===== src/rtl/hostbus_wb_master.sv =====
// hostbus_wb_master: turns asynchronous host-bus read/write strobes into one
// fixed-latency Wishbone master access each on the global glob_* bus.
module hostbus_wb_master #(
    parameter int DATA_WIDTH  = 16,
    parameter int ADDR_WIDTH  = 16,
    parameter int WAIT_CYCLES = 1
) (
    input  logic                  clk,
    input  logic                  rst,
    input  logic                  hb_cs_n,
    input  logic                  hb_rd_n,
    input  logic                  hb_wr_n,
    input  logic [ADDR_WIDTH-1:0] hb_addr,
    input  logic [DATA_WIDTH-1:0] hb_wdata,
    output logic [DATA_WIDTH-1:0] hb_rdata,
    output logic                  hb_data_oe,
    output logic                  hb_rdy,
    output logic                  hb_err,
    output logic                  glob_cycle,
    output logic                  glob_strobe,
    output logic                  glob_write,
    output logic                  glob_ack,
    output logic [ADDR_WIDTH-1:0] glob_addr,
    output logic [DATA_WIDTH-1:0] glob_wrData,
    input  logic [DATA_WIDTH-1:0] glob_rdData
);

    localparam logic [1:0] ST_IDLE   = 2'd0;
    localparam logic [1:0] ST_ACCESS = 2'd1;
    localparam logic [1:0] ST_DONE   = 2'd2;

    localparam logic [3:0] WAIT_LOAD = 4'(WAIT_CYCLES);

    logic [1:0]            r_cs_sync;
    logic [1:0]            r_rd_sync;
    logic [1:0]            r_wr_sync;
    logic                  r_req_rd_d;
    logic                  r_req_wr_d;
    logic                  r_req_bad_d;
    logic [1:0]            r_state;
    logic [3:0]            r_wait;
    logic                  r_write;
    logic [ADDR_WIDTH-1:0] r_addr;
    logic [DATA_WIDTH-1:0] r_wdata;
    logic [DATA_WIDTH-1:0] r_rdata;
    logic                  r_err;

    logic                  w_cs;
    logic                  w_rd;
    logic                  w_wr;
    logic                  w_req_rd;
    logic                  w_req_wr;
    logic                  w_req_bad;
    logic                  w_req_none;
    logic                  w_start;
    logic                  w_bad_edge;
    logic                  w_access;
    logic                  w_done;
    logic                  w_last;

    // Two-flop synchronisers; bit 0 is the metastability stage, bit 1 is used.
    always_ff @(posedge clk or posedge rst) begin
        if (rst) begin
            r_cs_sync <= '0;
            r_rd_sync <= '0;
            r_wr_sync <= '0;
        end else begin
            r_cs_sync <= {r_cs_sync[0], hb_cs_n};
            r_rd_sync <= {r_rd_sync[0], hb_rd_n};
            r_wr_sync <= {r_wr_sync[0], hb_wr_n};
        end
    end

    assign w_cs       = ~r_cs_sync[1];
    assign w_rd       = ~r_rd_sync[1];
    assign w_wr       = ~r_wr_sync[1];
    assign w_req_rd   = w_cs & w_rd & ~w_wr;
    assign w_req_wr   = w_cs & w_wr & ~w_rd;
    assign w_req_bad  = w_cs & w_rd & w_wr;
    assign w_req_none = ~(w_req_rd | w_req_wr | w_req_bad);

    // Previous-request flags reset high: the all-zero synchroniser state right
    // after reset decodes as a bad request and must not count as a fresh edge.
    always_ff @(posedge clk or posedge rst) begin
        if (rst) begin
            r_req_rd_d  <= 1'b1;
            r_req_wr_d  <= 1'b1;
            r_req_bad_d <= 1'b1;
        end else begin
            r_req_rd_d  <= w_req_rd;
            r_req_wr_d  <= w_req_wr;
            r_req_bad_d <= w_req_bad;
        end
    end

    assign w_start    = (w_req_rd & ~r_req_rd_d) | (w_req_wr & ~r_req_wr_d);
    assign w_bad_edge = w_req_bad & ~r_req_bad_d;
    assign w_access   = (r_state == ST_ACCESS);
    assign w_done     = (r_state == ST_DONE);
    assign w_last     = w_access & (r_wait == 4'd0);

    always_ff @(posedge clk or posedge rst) begin
        if (rst) begin
            r_state <= ST_IDLE;
            r_wait  <= '0;
        end else begin
            case (r_state)
                ST_IDLE: begin
                    if (w_start) begin
                        r_state <= ST_ACCESS;
                        r_wait  <= WAIT_LOAD;
                    end
                end
                ST_ACCESS: begin
                    if (w_last) begin
                        r_state <= ST_DONE;
                    end else begin
                        r_wait <= r_wait - 4'd1;
                    end
                end
                ST_DONE: begin
                    if (w_req_none) begin
                        r_state <= ST_IDLE;
                    end
                end
                default: begin
                    r_state <= ST_IDLE;
                end
            endcase
        end
    end

    always_ff @(posedge clk or posedge rst) begin
        if (rst) begin
            r_write <= 1'b0;
            r_addr  <= '0;
            r_wdata <= '0;
        end else if ((r_state == ST_IDLE) && w_start) begin
            r_write <= w_req_wr;
            r_addr  <= hb_addr;
            r_wdata <= hb_wdata;
        end
    end

    // Read data is taken at the edge that ends the acked cycle, so it is
    // already valid in the first DONE cycle.
    always_ff @(posedge clk or posedge rst) begin
        if (rst) begin
            r_rdata <= '0;
        end else if (w_last && !r_write) begin
            r_rdata <= glob_rdData;
        end
    end

    always_ff @(posedge clk or posedge rst) begin
        if (rst) begin
            r_err <= 1'b0;
        end else if ((r_state == ST_IDLE) && !w_start && w_bad_edge) begin
            r_err <= 1'b1;
        end
    end

    assign glob_cycle  = w_access;
    assign glob_strobe = w_access;
    assign glob_write  = w_access & r_write;
    assign glob_ack    = w_last;
    assign glob_addr   = w_access ? r_addr : '0;
    assign glob_wrData = (w_access && r_write) ? r_wdata : '0;

    assign hb_rdata    = r_rdata;
    assign hb_data_oe  = w_done & w_req_rd;
    assign hb_rdy      = ~w_access;
    assign hb_err      = r_err;

endmodule


===== config.mk =====
export PLATFORM = asap7
export DESIGN_NAME = hostbus_wb_master
export DESIGN_NICKNAME = d
export VERILOG_FILES = /design/src/rtl/hostbus_wb_master.sv
export SDC_FILE = /design/constraint.sdc
export NUM_CORES = 1
export LEC_CHECK = 0
export BUFFER_PORTS_ARGS = -buffer_cell BUFx2_ASAP7_75t_R
export CAP_MARGIN = 20
export CORE_AREA = 1 1 11.3 11.5
export CORNER = BC
export CTS_CLUSTER_SIZE = 16
export DETAILED_ROUTE_END_ITERATION = 16
export DIE_AREA = 0 0 12.3 12.5
export PLACE_DENSITY = 0.75
export SYNTH_ARGS = -nofsm -noshare
export SYNTH_HDL_FRONTEND = slang
export SYNTH_SLANG_ARGS = --single-unit

===== constraint.sdc =====
# times in ps, capacitances in fF
create_clock -name clk -period 175 [get_ports clk]
set_input_delay 0 -clock clk [delete_from_list [all_inputs] [get_ports clk]]
set_output_delay 0 -clock clk [all_outputs]
set_load 1 [all_outputs]

===== asap7_excerpts/config.mk =====
# From asap7/config.mk (excerpt)
# A value set with ?= is a default, which the design's own settings replace.
export DONT_USE_CELLS          = *x1p*_ASAP7* *xp*_ASAP7*
export DONT_USE_CELLS          += SDF* ICG*
export IO_PLACER_H             ?= M4
export IO_PLACER_V             ?= M5
export MIN_ROUTING_LAYER       ?= M2
export MIN_CLK_ROUTING_LAYER   ?= M4
export MAX_ROUTING_LAYER       ?= M7

===== asap7_excerpts/tech.lef =====
# From asap7/lef/asap7_tech_1x_201209.lef (excerpt)
LAYER M2
  TYPE ROUTING ;
  DIRECTION HORIZONTAL ;
  WIDTH 0.018 ;
  PITCH 0.045 0.036 ;
END M2
LAYER M3
  TYPE ROUTING ;
  DIRECTION VERTICAL ;
  PITCH 0.036 ;
  WIDTH 0.018 ;
END M3
LAYER M4
  TYPE ROUTING ;
  DIRECTION HORIZONTAL ;
  PITCH 0.048 ;
  WIDTH 0.024 ;
END M4
LAYER M5
  TYPE ROUTING ;
  DIRECTION VERTICAL ;
  PITCH 0.048 ;
  WIDTH 0.024 ;
END M5
LAYER M6
  TYPE ROUTING ;
  DIRECTION HORIZONTAL ;
  PITCH 0.064 ;
  WIDTH 0.032 ;
END M6
LAYER M7
  TYPE ROUTING ;
  DIRECTION VERTICAL ;
  PITCH 0.064 ;
  WIDTH 0.032 ;
  TYPE ROUTING ;
  DIRECTION VERTICAL ;
END M7
# From asap7/lef/asap7sc7p5t_28_R_1x_220121a.lef (excerpt)
SITE asap7sc7p5t
  CLASS CORE ;
  SIZE 0.054 BY 0.270 ;
END asap7sc7p5t

===== asap7_excerpts/setRC.tcl =====
# From asap7/setRC.tcl (excerpt)
# kohm/um and fF/um, for estimates until the routed wires are extracted.
set_layer_rc -layer M2 -resistance 4.62311E-02 -capacitance 1.84542E-01
set_layer_rc -layer M3 -resistance 3.63251E-02 -capacitance 1.53955E-01
set_layer_rc -layer M4 -resistance 2.03083E-02 -capacitance 1.89434E-01
set_layer_rc -layer M5 -resistance 1.93005E-02 -capacitance 1.71593E-01
set_layer_rc -layer M6 -resistance 1.18619E-02 -capacitance 1.76146E-01
set_layer_rc -layer M7 -resistance 1.25311E-02 -capacitance 1.47030E-01
set_wire_rc -signal -resistance 3.23151E-02 -capacitance 1.73323E-01
set_wire_rc -clock -resistance 5.13971E-02 -capacitance 1.44549E-01

===== asap7_excerpts/cells.lib =====
/* Parts of the Liberty data used for synthesis and timing (excerpt, values as in the source).
   Cells: for some kinds of gate, the type with the most total area after synthesis (run 1). Some
   cells of the worst setup path after synthesis (run 1) are included. Delay tables are given for
   some arcs of that path. Further tables are examples, with their first few index points only. All
   files have the units and conditions of the first. Everything else is left out. */
/* asap7/lib/NLDM/asap7sc7p5t_AO_RVT_FF_nldm_211120.lib.gz */
library (asap7sc7p5t_AO_RVT_FF_nldm_211120) {
  delay_model : table_lookup;
  capacitive_load_unit (1,ff);
  leakage_power_unit : "1pW";
  time_unit : "1ps";
  voltage_unit : "1V";
  nom_temperature : 0;
  nom_voltage : 0.77;
  operating_conditions (PVT_0P77V_0C) {
    process : 1;
    temperature : 0;
    voltage : 0.77;
  }
  power_lut_template (power_template_7x7_x1) {
    variable_1 : input_transition_time;
    variable_2 : total_output_net_capacitance;
  }
  cell (AOI211x1_ASAP7_75t_R) {
    area : 0.17496;
    leakage_power () {
      value : 49.4074;
    }
    pin (Y) {
      direction : output;
      function : "(!A1 * !B * !C) + (!A2 * !B * !C)";
      internal_power () {
        related_pin : "C";
        when : "(!A1 * !A2 * !B)";
        rise_power (power_template_7x7_x1) {
          index_1 ("5, 10");
          index_2 ("0.72, 1.44");
          values ( \
            "0.29135, 0.29643", \
            "0.284851, 0.288301" \
          );
        }
      }
    }
    pin (A1) {
      direction : input;
      capacitance : 0.91577;
      rise_capacitance : 0.9071;
      fall_capacitance : 0.91577;
    }
    pin (A2) {
      direction : input;
      capacitance : 0.997;
      rise_capacitance : 0.981187;
      fall_capacitance : 0.997;
    }
    pin (B) {
      direction : input;
      capacitance : 0.975073;
      rise_capacitance : 0.958762;
      fall_capacitance : 0.975073;
    }
    pin (C) {
      direction : input;
      capacitance : 1.05968;
      rise_capacitance : 1.05968;
      fall_capacitance : 1.05803;
    }
  }
}
/* asap7/lib/NLDM/asap7sc7p5t_INVBUF_RVT_FF_nldm_220122.lib.gz */
library (asap7sc7p5t_INVBUF_RVT_FF_nldm_211120) {
  lu_table_template (delay_template_7x7_x1) {
    variable_1 : input_net_transition;
    variable_2 : total_output_net_capacitance;
  }
  cell (BUFx12f_ASAP7_75t_R) {
    area : 0.26244;
    pin (Y) {
      direction : output;
      function : "A";
      timing () {
        related_pin : "A";
        timing_sense : positive_unate;
        timing_type : combinational;
        cell_fall (delay_template_7x7_x1) {
          index_1 ("5, 10, 20, 40, 80, 160, 320");
          index_2 ("5.76, 11.52, 23.04, 46.08, 92.16, 184.32, 368.64");
          values ( \
            "12.252, 13.9989, 16.9135, 22.1278, 31.9075, 51.2091, 89.6831", \
            "13.8548, 15.603, 18.5397, 23.7199, 33.5404, 52.8436, 91.3182", \
            "16.8647, 18.6264, 21.5805, 26.7748, 36.5894, 55.8234, 94.3049", \
            "21.2243, 23.0763, 26.1282, 31.413, 41.3017, 60.529, 99.0054", \
            "27.3667, 29.3252, 32.5475, 37.9913, 47.9343, 67.343, 105.668", \
            "35.987, 38.1467, 41.6004, 47.2449, 57.2506, 76.5994, 115.15", \
            "48.4865, 50.9096, 54.6943, 60.816, 71.0482, 90.4158, 128.824" \
          );
        }
      }
    }
    pin (A) {
      direction : input;
      capacitance : 2.60175;
      rise_capacitance : 2.60175;
      fall_capacitance : 2.59691;
    }
  }
}
/* asap7/lib/NLDM/asap7sc7p5t_OA_RVT_FF_nldm_211120.lib.gz */
library (asap7sc7p5t_OA_RVT_FF_nldm_211120) {
  cell (OA21x2_ASAP7_75t_R) {
    area : 0.10206;
    leakage_power () {
      value : 118.393;
    }
    pin (Y) {
      direction : output;
      function : "(A1 * B) + (A2 * B)";
    }
    pin (A1) {
      direction : input;
      capacitance : 0.618357;
      rise_capacitance : 0.61012;
      fall_capacitance : 0.618357;
    }
    pin (A2) {
      direction : input;
      capacitance : 0.64849;
      rise_capacitance : 0.64849;
      fall_capacitance : 0.648421;
    }
    pin (B) {
      direction : input;
      capacitance : 0.636321;
      rise_capacitance : 0.636321;
      fall_capacitance : 0.629252;
    }
  }
}
/* asap7/lib/NLDM/asap7sc7p5t_SIMPLE_RVT_FF_nldm_211120.lib.gz */
library (asap7sc7p5t_SIMPLE_RVT_FF_nldm_250407) {
  lu_table_template (delay_template_7x7) {
    variable_1 : input_net_transition;
    variable_2 : total_output_net_capacitance;
  }
  cell (NAND2x1_ASAP7_75t_R) {
    area : 0.08748;
    cell_leakage_power : 73.0228;
    leakage_power () {
      value : 73.0228;
    }
    pin (Y) {
      direction : output;
      function : "(!A) + (!B)";
      timing () {
        related_pin : "B";
        timing_sense : negative_unate;
        timing_type : combinational;
        cell_fall (delay_template_7x7) {
          index_1 ("5, 10, 20, 40, 80, 160, 320");
          index_2 ("0.72, 1.44, 2.88, 5.76, 11.52, 23.04, 46.08");
          values ( \
            "5.07962, 6.60964, 9.56679, 15.401, 26.994, 50.1675, 96.4414", \
            "6.2146, 8.04685, 11.0664, 16.9149, 28.5445, 51.6913, 98.0291", \
            "7.52647, 9.95867, 13.8238, 19.9753, 31.6101, 54.7895, 101.113", \
            "9.01385, 12.2779, 17.3905, 25.3686, 37.7962, 60.9974, 107.375", \
            "10.4924, 14.7092, 21.5665, 32.2384, 48.427, 73.4517, 119.847", \
            "11.2839, 16.9624, 26.0131, 40.2937, 61.8858, 94.5008, 144.766", \
            "10.0819, 17.6799, 29.8127, 48.5209, 77.6413, 121.129, 186.739" \
          );
        }
      }
    }
    pin (A) {
      direction : input;
      capacitance : 1.07898;
      rise_capacitance : 1.07898;
      fall_capacitance : 1.04531;
    }
    pin (B) {
      direction : input;
      capacitance : 1.08055;
      rise_capacitance : 1.07894;
      fall_capacitance : 1.08055;
    }
  }
  cell (NOR2x1_ASAP7_75t_R) {
    area : 0.08748;
    cell_leakage_power : 45.8729;
    leakage_power () {
      value : 45.8729;
    }
    pin (Y) {
      direction : output;
      function : "(!A * !B)";
    }
    pin (A) {
      direction : input;
      capacitance : 1.08944;
      rise_capacitance : 1.05275;
      fall_capacitance : 1.08944;
    }
    pin (B) {
      direction : input;
      capacitance : 1.10419;
      rise_capacitance : 1.10419;
      fall_capacitance : 1.10223;
    }
  }
}
/* asap7/lib/NLDM/asap7sc7p5t_SEQ_RVT_FF_nldm_220123.lib */
library (asap7sc7p5t_SEQ_RVT_FF_nldm_220123) {
  power_lut_template (passive_power_template_7x1) {
    variable_1 : input_transition_time;
  }
  cell (DFFASRHQNx1_ASAP7_75t_R) {
    area : 0.37908;
    leakage_power () {
      value : 190.671;
    }
    pin (QN) {
      direction : output;
      function : "IQN";
    }
    pin (CLK) {
      direction : input;
      capacitance : 0.503152;
      rise_capacitance : 0.503152;
      fall_capacitance : 0.502958;
      internal_power () {
        when : "(!D * !RESETN * !SETN * !QN)";
        rise_power (passive_power_template_7x1) {
          index_1 ("5, 10");
          values ( \
            "0.3345, 0.32966" \
          );
        }
      }
    }
    pin (D) {
      direction : input;
      capacitance : 0.623429;
      rise_capacitance : 0.623429;
      fall_capacitance : 0.620511;
    }
    pin (RESETN) {
      direction : input;
      capacitance : 0.802909;
      rise_capacitance : 0.802909;
      fall_capacitance : 0.800303;
    }
    pin (SETN) {
      direction : input;
      capacitance : 1.16446;
      rise_capacitance : 1.16211;
      fall_capacitance : 1.16446;
    }
    ff (IQN,IQNN) {
      clear : "!SETN";
      clocked_on : "CLK";
      next_state : "!D";
      preset : "!RESETN";
    }
  }
}

# [Use of the excerpt's cells after synthesis (run 1)]
[synth_cell_usage] cell="DFFASRHQNx1" count=65 total_area_um2=24.640
[synth_cell_usage] cell="AOI211x1" count=32 total_area_um2=5.599
[synth_cell_usage] cell="NOR2x1" count=35 total_area_um2=3.062
[synth_cell_usage] cell="NAND2x1" count=21 total_area_um2=1.837
[synth_cell_usage] cell="OA21x2" count=17 total_area_um2=1.735
[synth_cell_usage] cell="BUFx12f" count=3 total_area_um2=0.787
[synth_cell_usage] cell="other types (20)" count=115 total_area_um2=10.046
[synth_cell_usage] cell="all cells" count=288 total_area_um2=47.706

# [Slew, load and delay along the worst setup path after synthesis (run 1)]
# Ideal clock, no wire load.
[synth_path_start] path_kind="register -> register" launch_clk_at_ps=0.0
[synth_path_arcs] cell="DFFASRHQNx1" arc="CLK -> QN" edge_in_out="rise -> rise" input_slew_ps=0.0 fanout=5 load_fF=4.31 cell_delay_ps=49.6
[synth_path_arcs] cell="NAND2x1" arc="B -> Y" edge_in_out="rise -> fall" input_slew_ps=35.6 fanout=2 load_fF=1.75 cell_delay_ps=12.8
[synth_path_arcs] cell="OR3x1" arc="C -> Y" edge_in_out="fall -> fall" input_slew_ps=16.9 fanout=1 load_fF=0.69 cell_delay_ps=21.7
[synth_path_arcs] cell="BUFx3" arc="A -> Y" edge_in_out="fall -> fall" input_slew_ps=9.1 fanout=8 load_fF=6.07 cell_delay_ps=18.1
[synth_path_arcs] cell="AO21x1" arc="A2 -> Y" edge_in_out="fall -> fall" input_slew_ps=13.3 fanout=1 load_fF=1.33 cell_delay_ps=17.6
[synth_path_arcs] cell="BUFx6f" arc="A -> Y" edge_in_out="fall -> fall" input_slew_ps=10.5 fanout=6 load_fF=10.44 cell_delay_ps=17.4
[synth_path_arcs] cell="BUFx12f" arc="A -> Y" edge_in_out="fall -> fall" input_slew_ps=12.3 fanout=10 load_fF=10.90 cell_delay_ps=16.1
[synth_path_arcs] cell="AOI21x1" arc="A2 -> Y" edge_in_out="fall -> rise" input_slew_ps=9.1 fanout=1 load_fF=0.62 cell_delay_ps=8.3
[synth_capture] t_arrival_ps=161.5 required_ps=159.7 path_slack_ps=-1.8

==> impl_metrics.json, run 1 <==
{
  "p_leak_nw": 43.2,
  "root_buffer": "BUFx2",
  "die-area_um2": 154,
  "violations": "setup timing",
  "drive_above_1_share": 0.621,
  "status": "finished with violations",
  "synth.distinct_cells": 26,
  "wl_per_cell_um": 1.79,
  "ys_seq_area_frac": 0.517,
  "gp_congestion": 0.557,
  "htreeDepth": 3,
  "max_cap_violations": 0,
  "critPathMaxFanout": 5,
  "reg2reg_to": "hb_rdata[14]",
  "rsz0062_at_grt": "yes",
  "timing.hold.worst.class": "in -> reg",
  "vias": 4613,
  "use_m2": 0.193,
  "syn_area_per_cell_um2": 0.166,
  "path_class": "reg -> out",
  "post-dp-hpwl_um": 741,
  "cp-endpoint": "glob_wrData[8]",
  "drv_slew": 0,
  "ant_nets": 0,
  "clkLatencyLatePin_ps": 45,
  "fin_crit_ps": 191,
  "hold_slack_ps": 1.53,
  "worstRegToRegCells": 6,
  "drt_pass1_iterations": 2,
  "final_nets": 749,
  "track_usage": 0.0942,
  "seqCellArea_um2": 24.6,
  "vdd_ir_drop_max_mv": 15.1,
  "ys_seq_elements": 65,
  "reg2reg_from": "r_wait[2]",
  "clock-sinks": 65,
  "grt_pass1_wl_um": 1840,
  "core.rowCount": 38,
  "core_area_um2": 105,
  "grt-busiest-layer": "M3",
  "worst_slew_pin_slew_ps": 61.3,
  "final_util": 0.780,
  "startpoint": "r_state[1]",
  "grt_overflow": 0,
  "syn-cell-area_um2": 47.7,
  "start_kind": "flip-flop",
  "vias_per_cell": 5.94,
  "m3_usage": 0.200,
  "grt_pass1_vias": 3904,
  "cellPowerDensity_nw_per_um2": 38700,
  "setup_viol": 53,
  "clk_pin_slew_ps": 24,
  "synthToLayoutAreaGrowth_pct": 72.2,
  "slew_headroom": 0.808,
  "nFillCells": 411,
  "hold_viol": 0,
  "numPortBuffers": 107,
  "finClkSkew_ps": 3.17,
  "ys_warn_count": 1,
  "multi_input_area_um2": 20.7,
  "use_m4": 0.0257,
  "rrSetupSlack_ps": -5,
  "grt_max_degree": 32,
  "dr.first_iter.drc_count": 139,
  "clk_path_buf_depth": 2,
  "timing.final.ws_setup_ps": -16.3,
  "worstPathArrival_ps": 191,
  "cts_tree": "done",
  "hold_path_startpoint": "hb_wdata[13]",
  "die_x_um": 12.3,
  "io_pins": 108,
  "cts_buffers": 9,
  "worstPathRequired_ps": 175,
  "endpoint_kind": "primary output",
  "totalWireLength_um": 1390,
  "drc": 0,
  "syn_inst": 288,
  "antenna_cells": 0,
  "die_height_um": 12.5,
  "start_util": 0.453,
  "finalCritPeriodShare": 1.09,
  "maxClockFrequency_mhz": 5230
}
[synth_stat cells]
| library cell | instances | area share |
|---|---|---|
| BUFx12f | 3 | 0.017 |
| DFFASRHQNx1 | 65 | 0.52 |
| OA21x2 | 17 | 0.036 |
| INVx1 | 29 | 0.027 |
| AOI21x1 | 33 | 0.081 |
| BUFx6f | 2 | 0.0061 |
| BUFx4f | 2 | 0.0049 |
| AOI211x1 | 32 | 0.12 |
| BUFx2 | 13 | 0.020 |
| INVx2 | 4 | 0.0049 |
| OR5x1 | 2 | 0.0049 |
| OR4x1 | 2 | 0.0043 |
| OR2x2 | 3 | 0.0055 |
| BUFx3 | 5 | 0.0092 |
| AND4x1 | 3 | 0.0064 |
| AO21x1 | 4 | 0.0073 |
| AO32x1 | 1 | 0.0024 |
| OA211x2 | 1 | 0.0024 |
| AO211x2 | 1 | 0.0049 |
| AND3x1 | 5 | 0.0092 |
| NOR2x1 | 35 | 0.064 |
| NAND2x1 | 21 | 0.039 |
| NOR3x1 | 1 | 0.0034 |
| OR3x1 | 2 | 0.0037 |
| NAND2x2 | 1 | 0.0031 |
| TIEHIx1 | 1 | 0.00092 |
[cell usage in the layout (no fill, tap or decap), types with 16 or more instances in the layout]
master | Yosys | final
BUFx2 | 13 | 289
DFFASRHQNx1 | 65 | 65
TIEHIx1 | 1 | 65
BUFx3 | 5 | 60
AOI21x1 | 33 | 33
AOI211x1 | 32 | 32
INVx1 | 29 | 28
NOR2x2 | 0 | 19
OA21x2 | 17 | 17
NOR2x1 | 35 | 16
BUFx6f | 2 | 16
[registers in the layout, indices dropped and copies added (netlist names), 2 cells and up]
register,flops
r_cs_sync,2
hb_rdata,16
r_wait,4
r_addr,16
r_rd_sync,2
r_state,2
r_wr_sync,2
r_wdata,16
[area by class of cell]
| cell class | instances | share of cell area |
|---|---|---|
| timing repair buffer | 358 | 0.348 |
| sequential | 65 | 0.300 |
| multi-input combinational | 164 | 0.252 |
| tie | 65 | 0.0346 |
| tap | 76 | 0.0270 |
| clock buffer | 15 | 0.0190 |
| inverter | 33 | 0.0186 |
| clock inverter | 1 | 0.000887 |
[through the flow]
| stage | setup WS (ps) | total power [mW] | std cells | area, um^2 | TNS [ps] |
|---|---|---|---|---|---|
| floorplan | -1.12 | 1.95 | 352 | 50.5 | -33.5 |
| global placement | -2.58 | 2.28 | 536 | 60.7 | -2.58 |
| detailed placement | -3.82 | 2.30 | 536 | 60.7 | -5.80 |
| CTS | -13.6 | 2.96 | 685 | 73.8 | -365 |
| global route | -23.8 | 3.27 | 777 | 82.1 | -847 |
| finish | -16.3 | 3.18 | 777 | 82.1 | -493 |
[repair_timing]
item,CTS,global route
pin swaps,4,10
cloned,3,5
setup buffers,14,4
hold endpoints to repair,72,48
hold buffers,116,83
setup endpoints to repair,67,79
resized for setup,58,30
[layer usage]
metal	routed length, um	vias up
M1	-	1708
M2	416	2488
M3	767	327
M4	127	90
M5	80	0
M6	0	0
M7	0	-
[logic make-up after synthesis]
logic type / count (synthesis) / share of synthesized area
compound gates: 89 / 0.252
simple gates: 75 / 0.143
other cells: 1 / 0.000917
flops: 65 / 0.517
buf+inv: 58 / 0.0880
[worst max-delay path, stage by stage, from the launching register on]
cell and delay (ps):
DFFASRHQNx1 49, INVx2 9, BUFx6f 13, OR3x2 30, BUFx6f 19, NOR2x1 9
BUFx3 14
[power by group]
group / leakage (nW) / switching (mW) / total [mW] / internal, mW
registers: 7.81 / 0.264 / 1.18 / 0.912
clock network: 1.21 / 0.200 / 0.400 / 0.200
logic: 34.2 / 0.741 / 1.60 / 0.861
[worst min-delay path by stage]
stage	slack, ps	depth (start not counted)	end
3_5_place_dp	1	1	r_wr_sync[0]
2_1_floorplan	-10	0	r_cs_sync[0]
4_1_cts	-14	5	r_addr[12]
3_3_place_gp	1	1	r_wr_sync[0]
6_report	2	6	r_wdata[13]
5_1_grt	-0.6	5	hb_rdata[11]
Power figures use the tool's default switching activity.
==> run 2, diff against run 1 <==
- REMOVE_ABC_BUFFERS: unset -> 1
- SKIP_LAST_GASP: unset -> 1
- TNS_END_PERCENT: unset -> 30
==> run 2 against run 1 <==
- the flow still finishes with violations (setup timing)
- clock power decreased by 1%
- core utilization decreased by 3.7 points
- sequential share of layout area increased by 1.5 points
- global-route usage decreased by 0.61 points
- sequential cell count unchanged
- clock-buffer cell count decreased by 1
- first-iteration DRC count decreased by 67%
- highest routed layer unchanged
- largest cell class unchanged
==> impl_metrics.json, run 2 (synthesized netlist as in run 1, its figures left out) <==
{
  "status": "finished with violations",
  "violations": "setup timing",
  "final_cell_mix": "BUFx2 (304), DFFASRHQNx1 (65), TIEHIx1 (65)",
  "clkLatencyLatePin_ps": 44,
  "critPathMaxFanout": 18,
  "dr.first_iter.drc_count": 46,
  "stdcell_count": 760,
  "startpoint": "r_state[1]",
  "multi_input_area_um2": 19.0,
  "hold_slack_ps": 2.98,
  "io_pins": 108,
  "slew_headroom": 0.766,
  "ant_nets": 0,
  "maxClockFrequency_mhz": 5060,
  "grt_pass1_vias": 3973,
  "path_class": "reg -> out",
  "core.rowCount": 38,
  "setup_viol": 68,
  "vias_per_cell": 5.65,
  "cts_buffers": 9,
  "fin_crit_ps": 198,
  "nFillCells": 452,
  "fin_setup_tns_ps": -676,
  "final_nets": 733,
  "worstPathArrival_ps": 198,
  "grt_max_degree": 30,
  "max_cap_violations": 0,
  "final_util": 0.744,
  "numPortBuffers": 107,
  "die_height_um": 12.5,
  "timing.hold.worst.class": "in -> reg",
  "clk_path_buf_depth": 2,
  "vias": 4295,
  "worstPathRequired_ps": 175,
  "dpl_cell_area_um2": 60.7,
  "rsz0062_at_grt": "yes",
  "rrSetupSlack_ps": -5,
  "drive_above_1_share": 0.569,
  "hold_viol": 0,
  "wl_m4_um": 118,
  "endpoint_kind": "primary output",
  "gp_congestion": 0.533,
  "cp-endpoint": "glob_addr[10]",
  "timing.final.ws_setup_ps": -22.7,
  "route.m3.wl_um": 661,
  "placed_cells": 537,
  "fin_total_pwr_mw": 2.90,
  "start_kind": "flip-flop",
  "htreeDepth": 3,
  "wl_per_cell_um": 1.63,
  "die_x_um": 12.3,
  "antenna_cells": 0,
  "synthToLayoutAreaGrowth_pct": 64.1,
  "p_leak_nw": 38.5,
  "drt_pass1_iterations": 3,
  "cts_tree": "done",
  "reg2reg_from": "r_state[1]",
  "grt_pass1_wl_um": 1730,
  "highest_layer": "M5",
  "root_buffer": "BUFx2",
  "drv_slew": 0,
  "post-place-ws_ps": 1.85,
  "cellPowerDensity_nw_per_um2": 37000,
  "drc": 0,
  "seqCellArea_um2": 24.6,
  "finClkSkew_ps": 3.03,
  "worst_slew_pin_slew_ps": 75.0,
  "core_area_um2": 105,
  "stdcell_area_um2": 78.3,
  "finalCritPeriodShare": 1.13,
  "hold_path_startpoint": "hb_wdata[6]",
  "clk_pin_slew_ps": 22,
  "die-area_um2": 154,
  "track_usage": 0.0881,
  "clock-sinks": 65,
  "worstRegToRegCells": 6,
  "start_util": 0.453,
  "final_common_cell": "BUFx2",
  "grt_overflow": 0,
  "vdd_ir_drop_max_mv": 15.3,
  "m2_length_um": 379,
  "post-dp-hpwl_um": 711,
  "totalWireLength_um": 1240,
  "reg2reg_to": "r_addr[9]"
}
==> run 2: cell count changes in the layout (fill, tap and decap cells not counted), moves of 2 or more <==
cell / before / now
BUFx2: 289 / 304
BUFx3: 60 / 36
BUFx4f: 2 / 0
BUFx6f: 16 / 11
NAND2x1: 11 / 21
NAND2x2: 11 / 1
NOR2x1: 16 / 32
NOR2x2: 19 / 3
==> run 2: power by group <==
| part | total [mW] | switching [mW] | leakage (nW) | internal [mW] |
|---|---|---|---|---|
| Combinational | 1.36 | 0.648 | 29.5 | 0.716 |
| Clock | 0.396 | 0.190 | 1.24 | 0.206 |
| Sequential | 1.14 | 0.225 | 7.81 | 0.912 |
| Total | 2.90 | 1.06 | 38.5 | 1.83 |
==> run 2: layout make-up <==
class / count / share of cell area
Inverter: 33 / 0.0194
Sequential cell: 65 / 0.315
Tap cell: 76 / 0.0283
Clock buffer: 14 / 0.0197
Multi-Input combinational cell: 164 / 0.243
Clock inverter: 1 / 0.000931
Tie cell: 65 / 0.0363
Timing Repair Buffer: 342 / 0.338
==> run 2: critical path, stage by stage (launching register included) <==
cell and delay (ps):
DFFASRHQNx1 50, BUFx3 20, BUFx3 16, NAND2x2 13, BUFx12f 17, NOR2x1 11
BUFx2 16
==> run 2: what timing repair did <==
| action | CTS | global route |
|---|---|---|
| hold endpoints to repair | 76 | 49 |
| cloned | 2 | 0 |
| endpoints found under the setup margin | 52 | 71 |
| hold buffers | 113 | 89 |
| pin swaps | 1 | 1 |
| setup buffers | 3 | 1 |
| gates resized for setup | 25 | 2 |
==> run 2: layer usage <==
metal / vias up / GRT usage
M3: 281 / 0.189
M4: 79 / 0.0285
M7: - / 0
M2: 2260 / 0.168
M6: 0 / 0
M5: 0 / 0.0454
M1: 1675 / -
==> run 2: worst min path at each step <==
stage | to | slack, ps | cells after the start
3_3_place_gp | r_wr_sync[0] | 2 | 1
4_1_cts | r_rd_sync[0] | -26 | 3
3_5_place_dp | r_cs_sync[0] | 1 | 1
2_1_floorplan | r_cs_sync[0] | -10 | 0
5_1_grt | hb_rdata[13] | 0.8 | 5
6_report | r_wdata[6] | 3 | 6
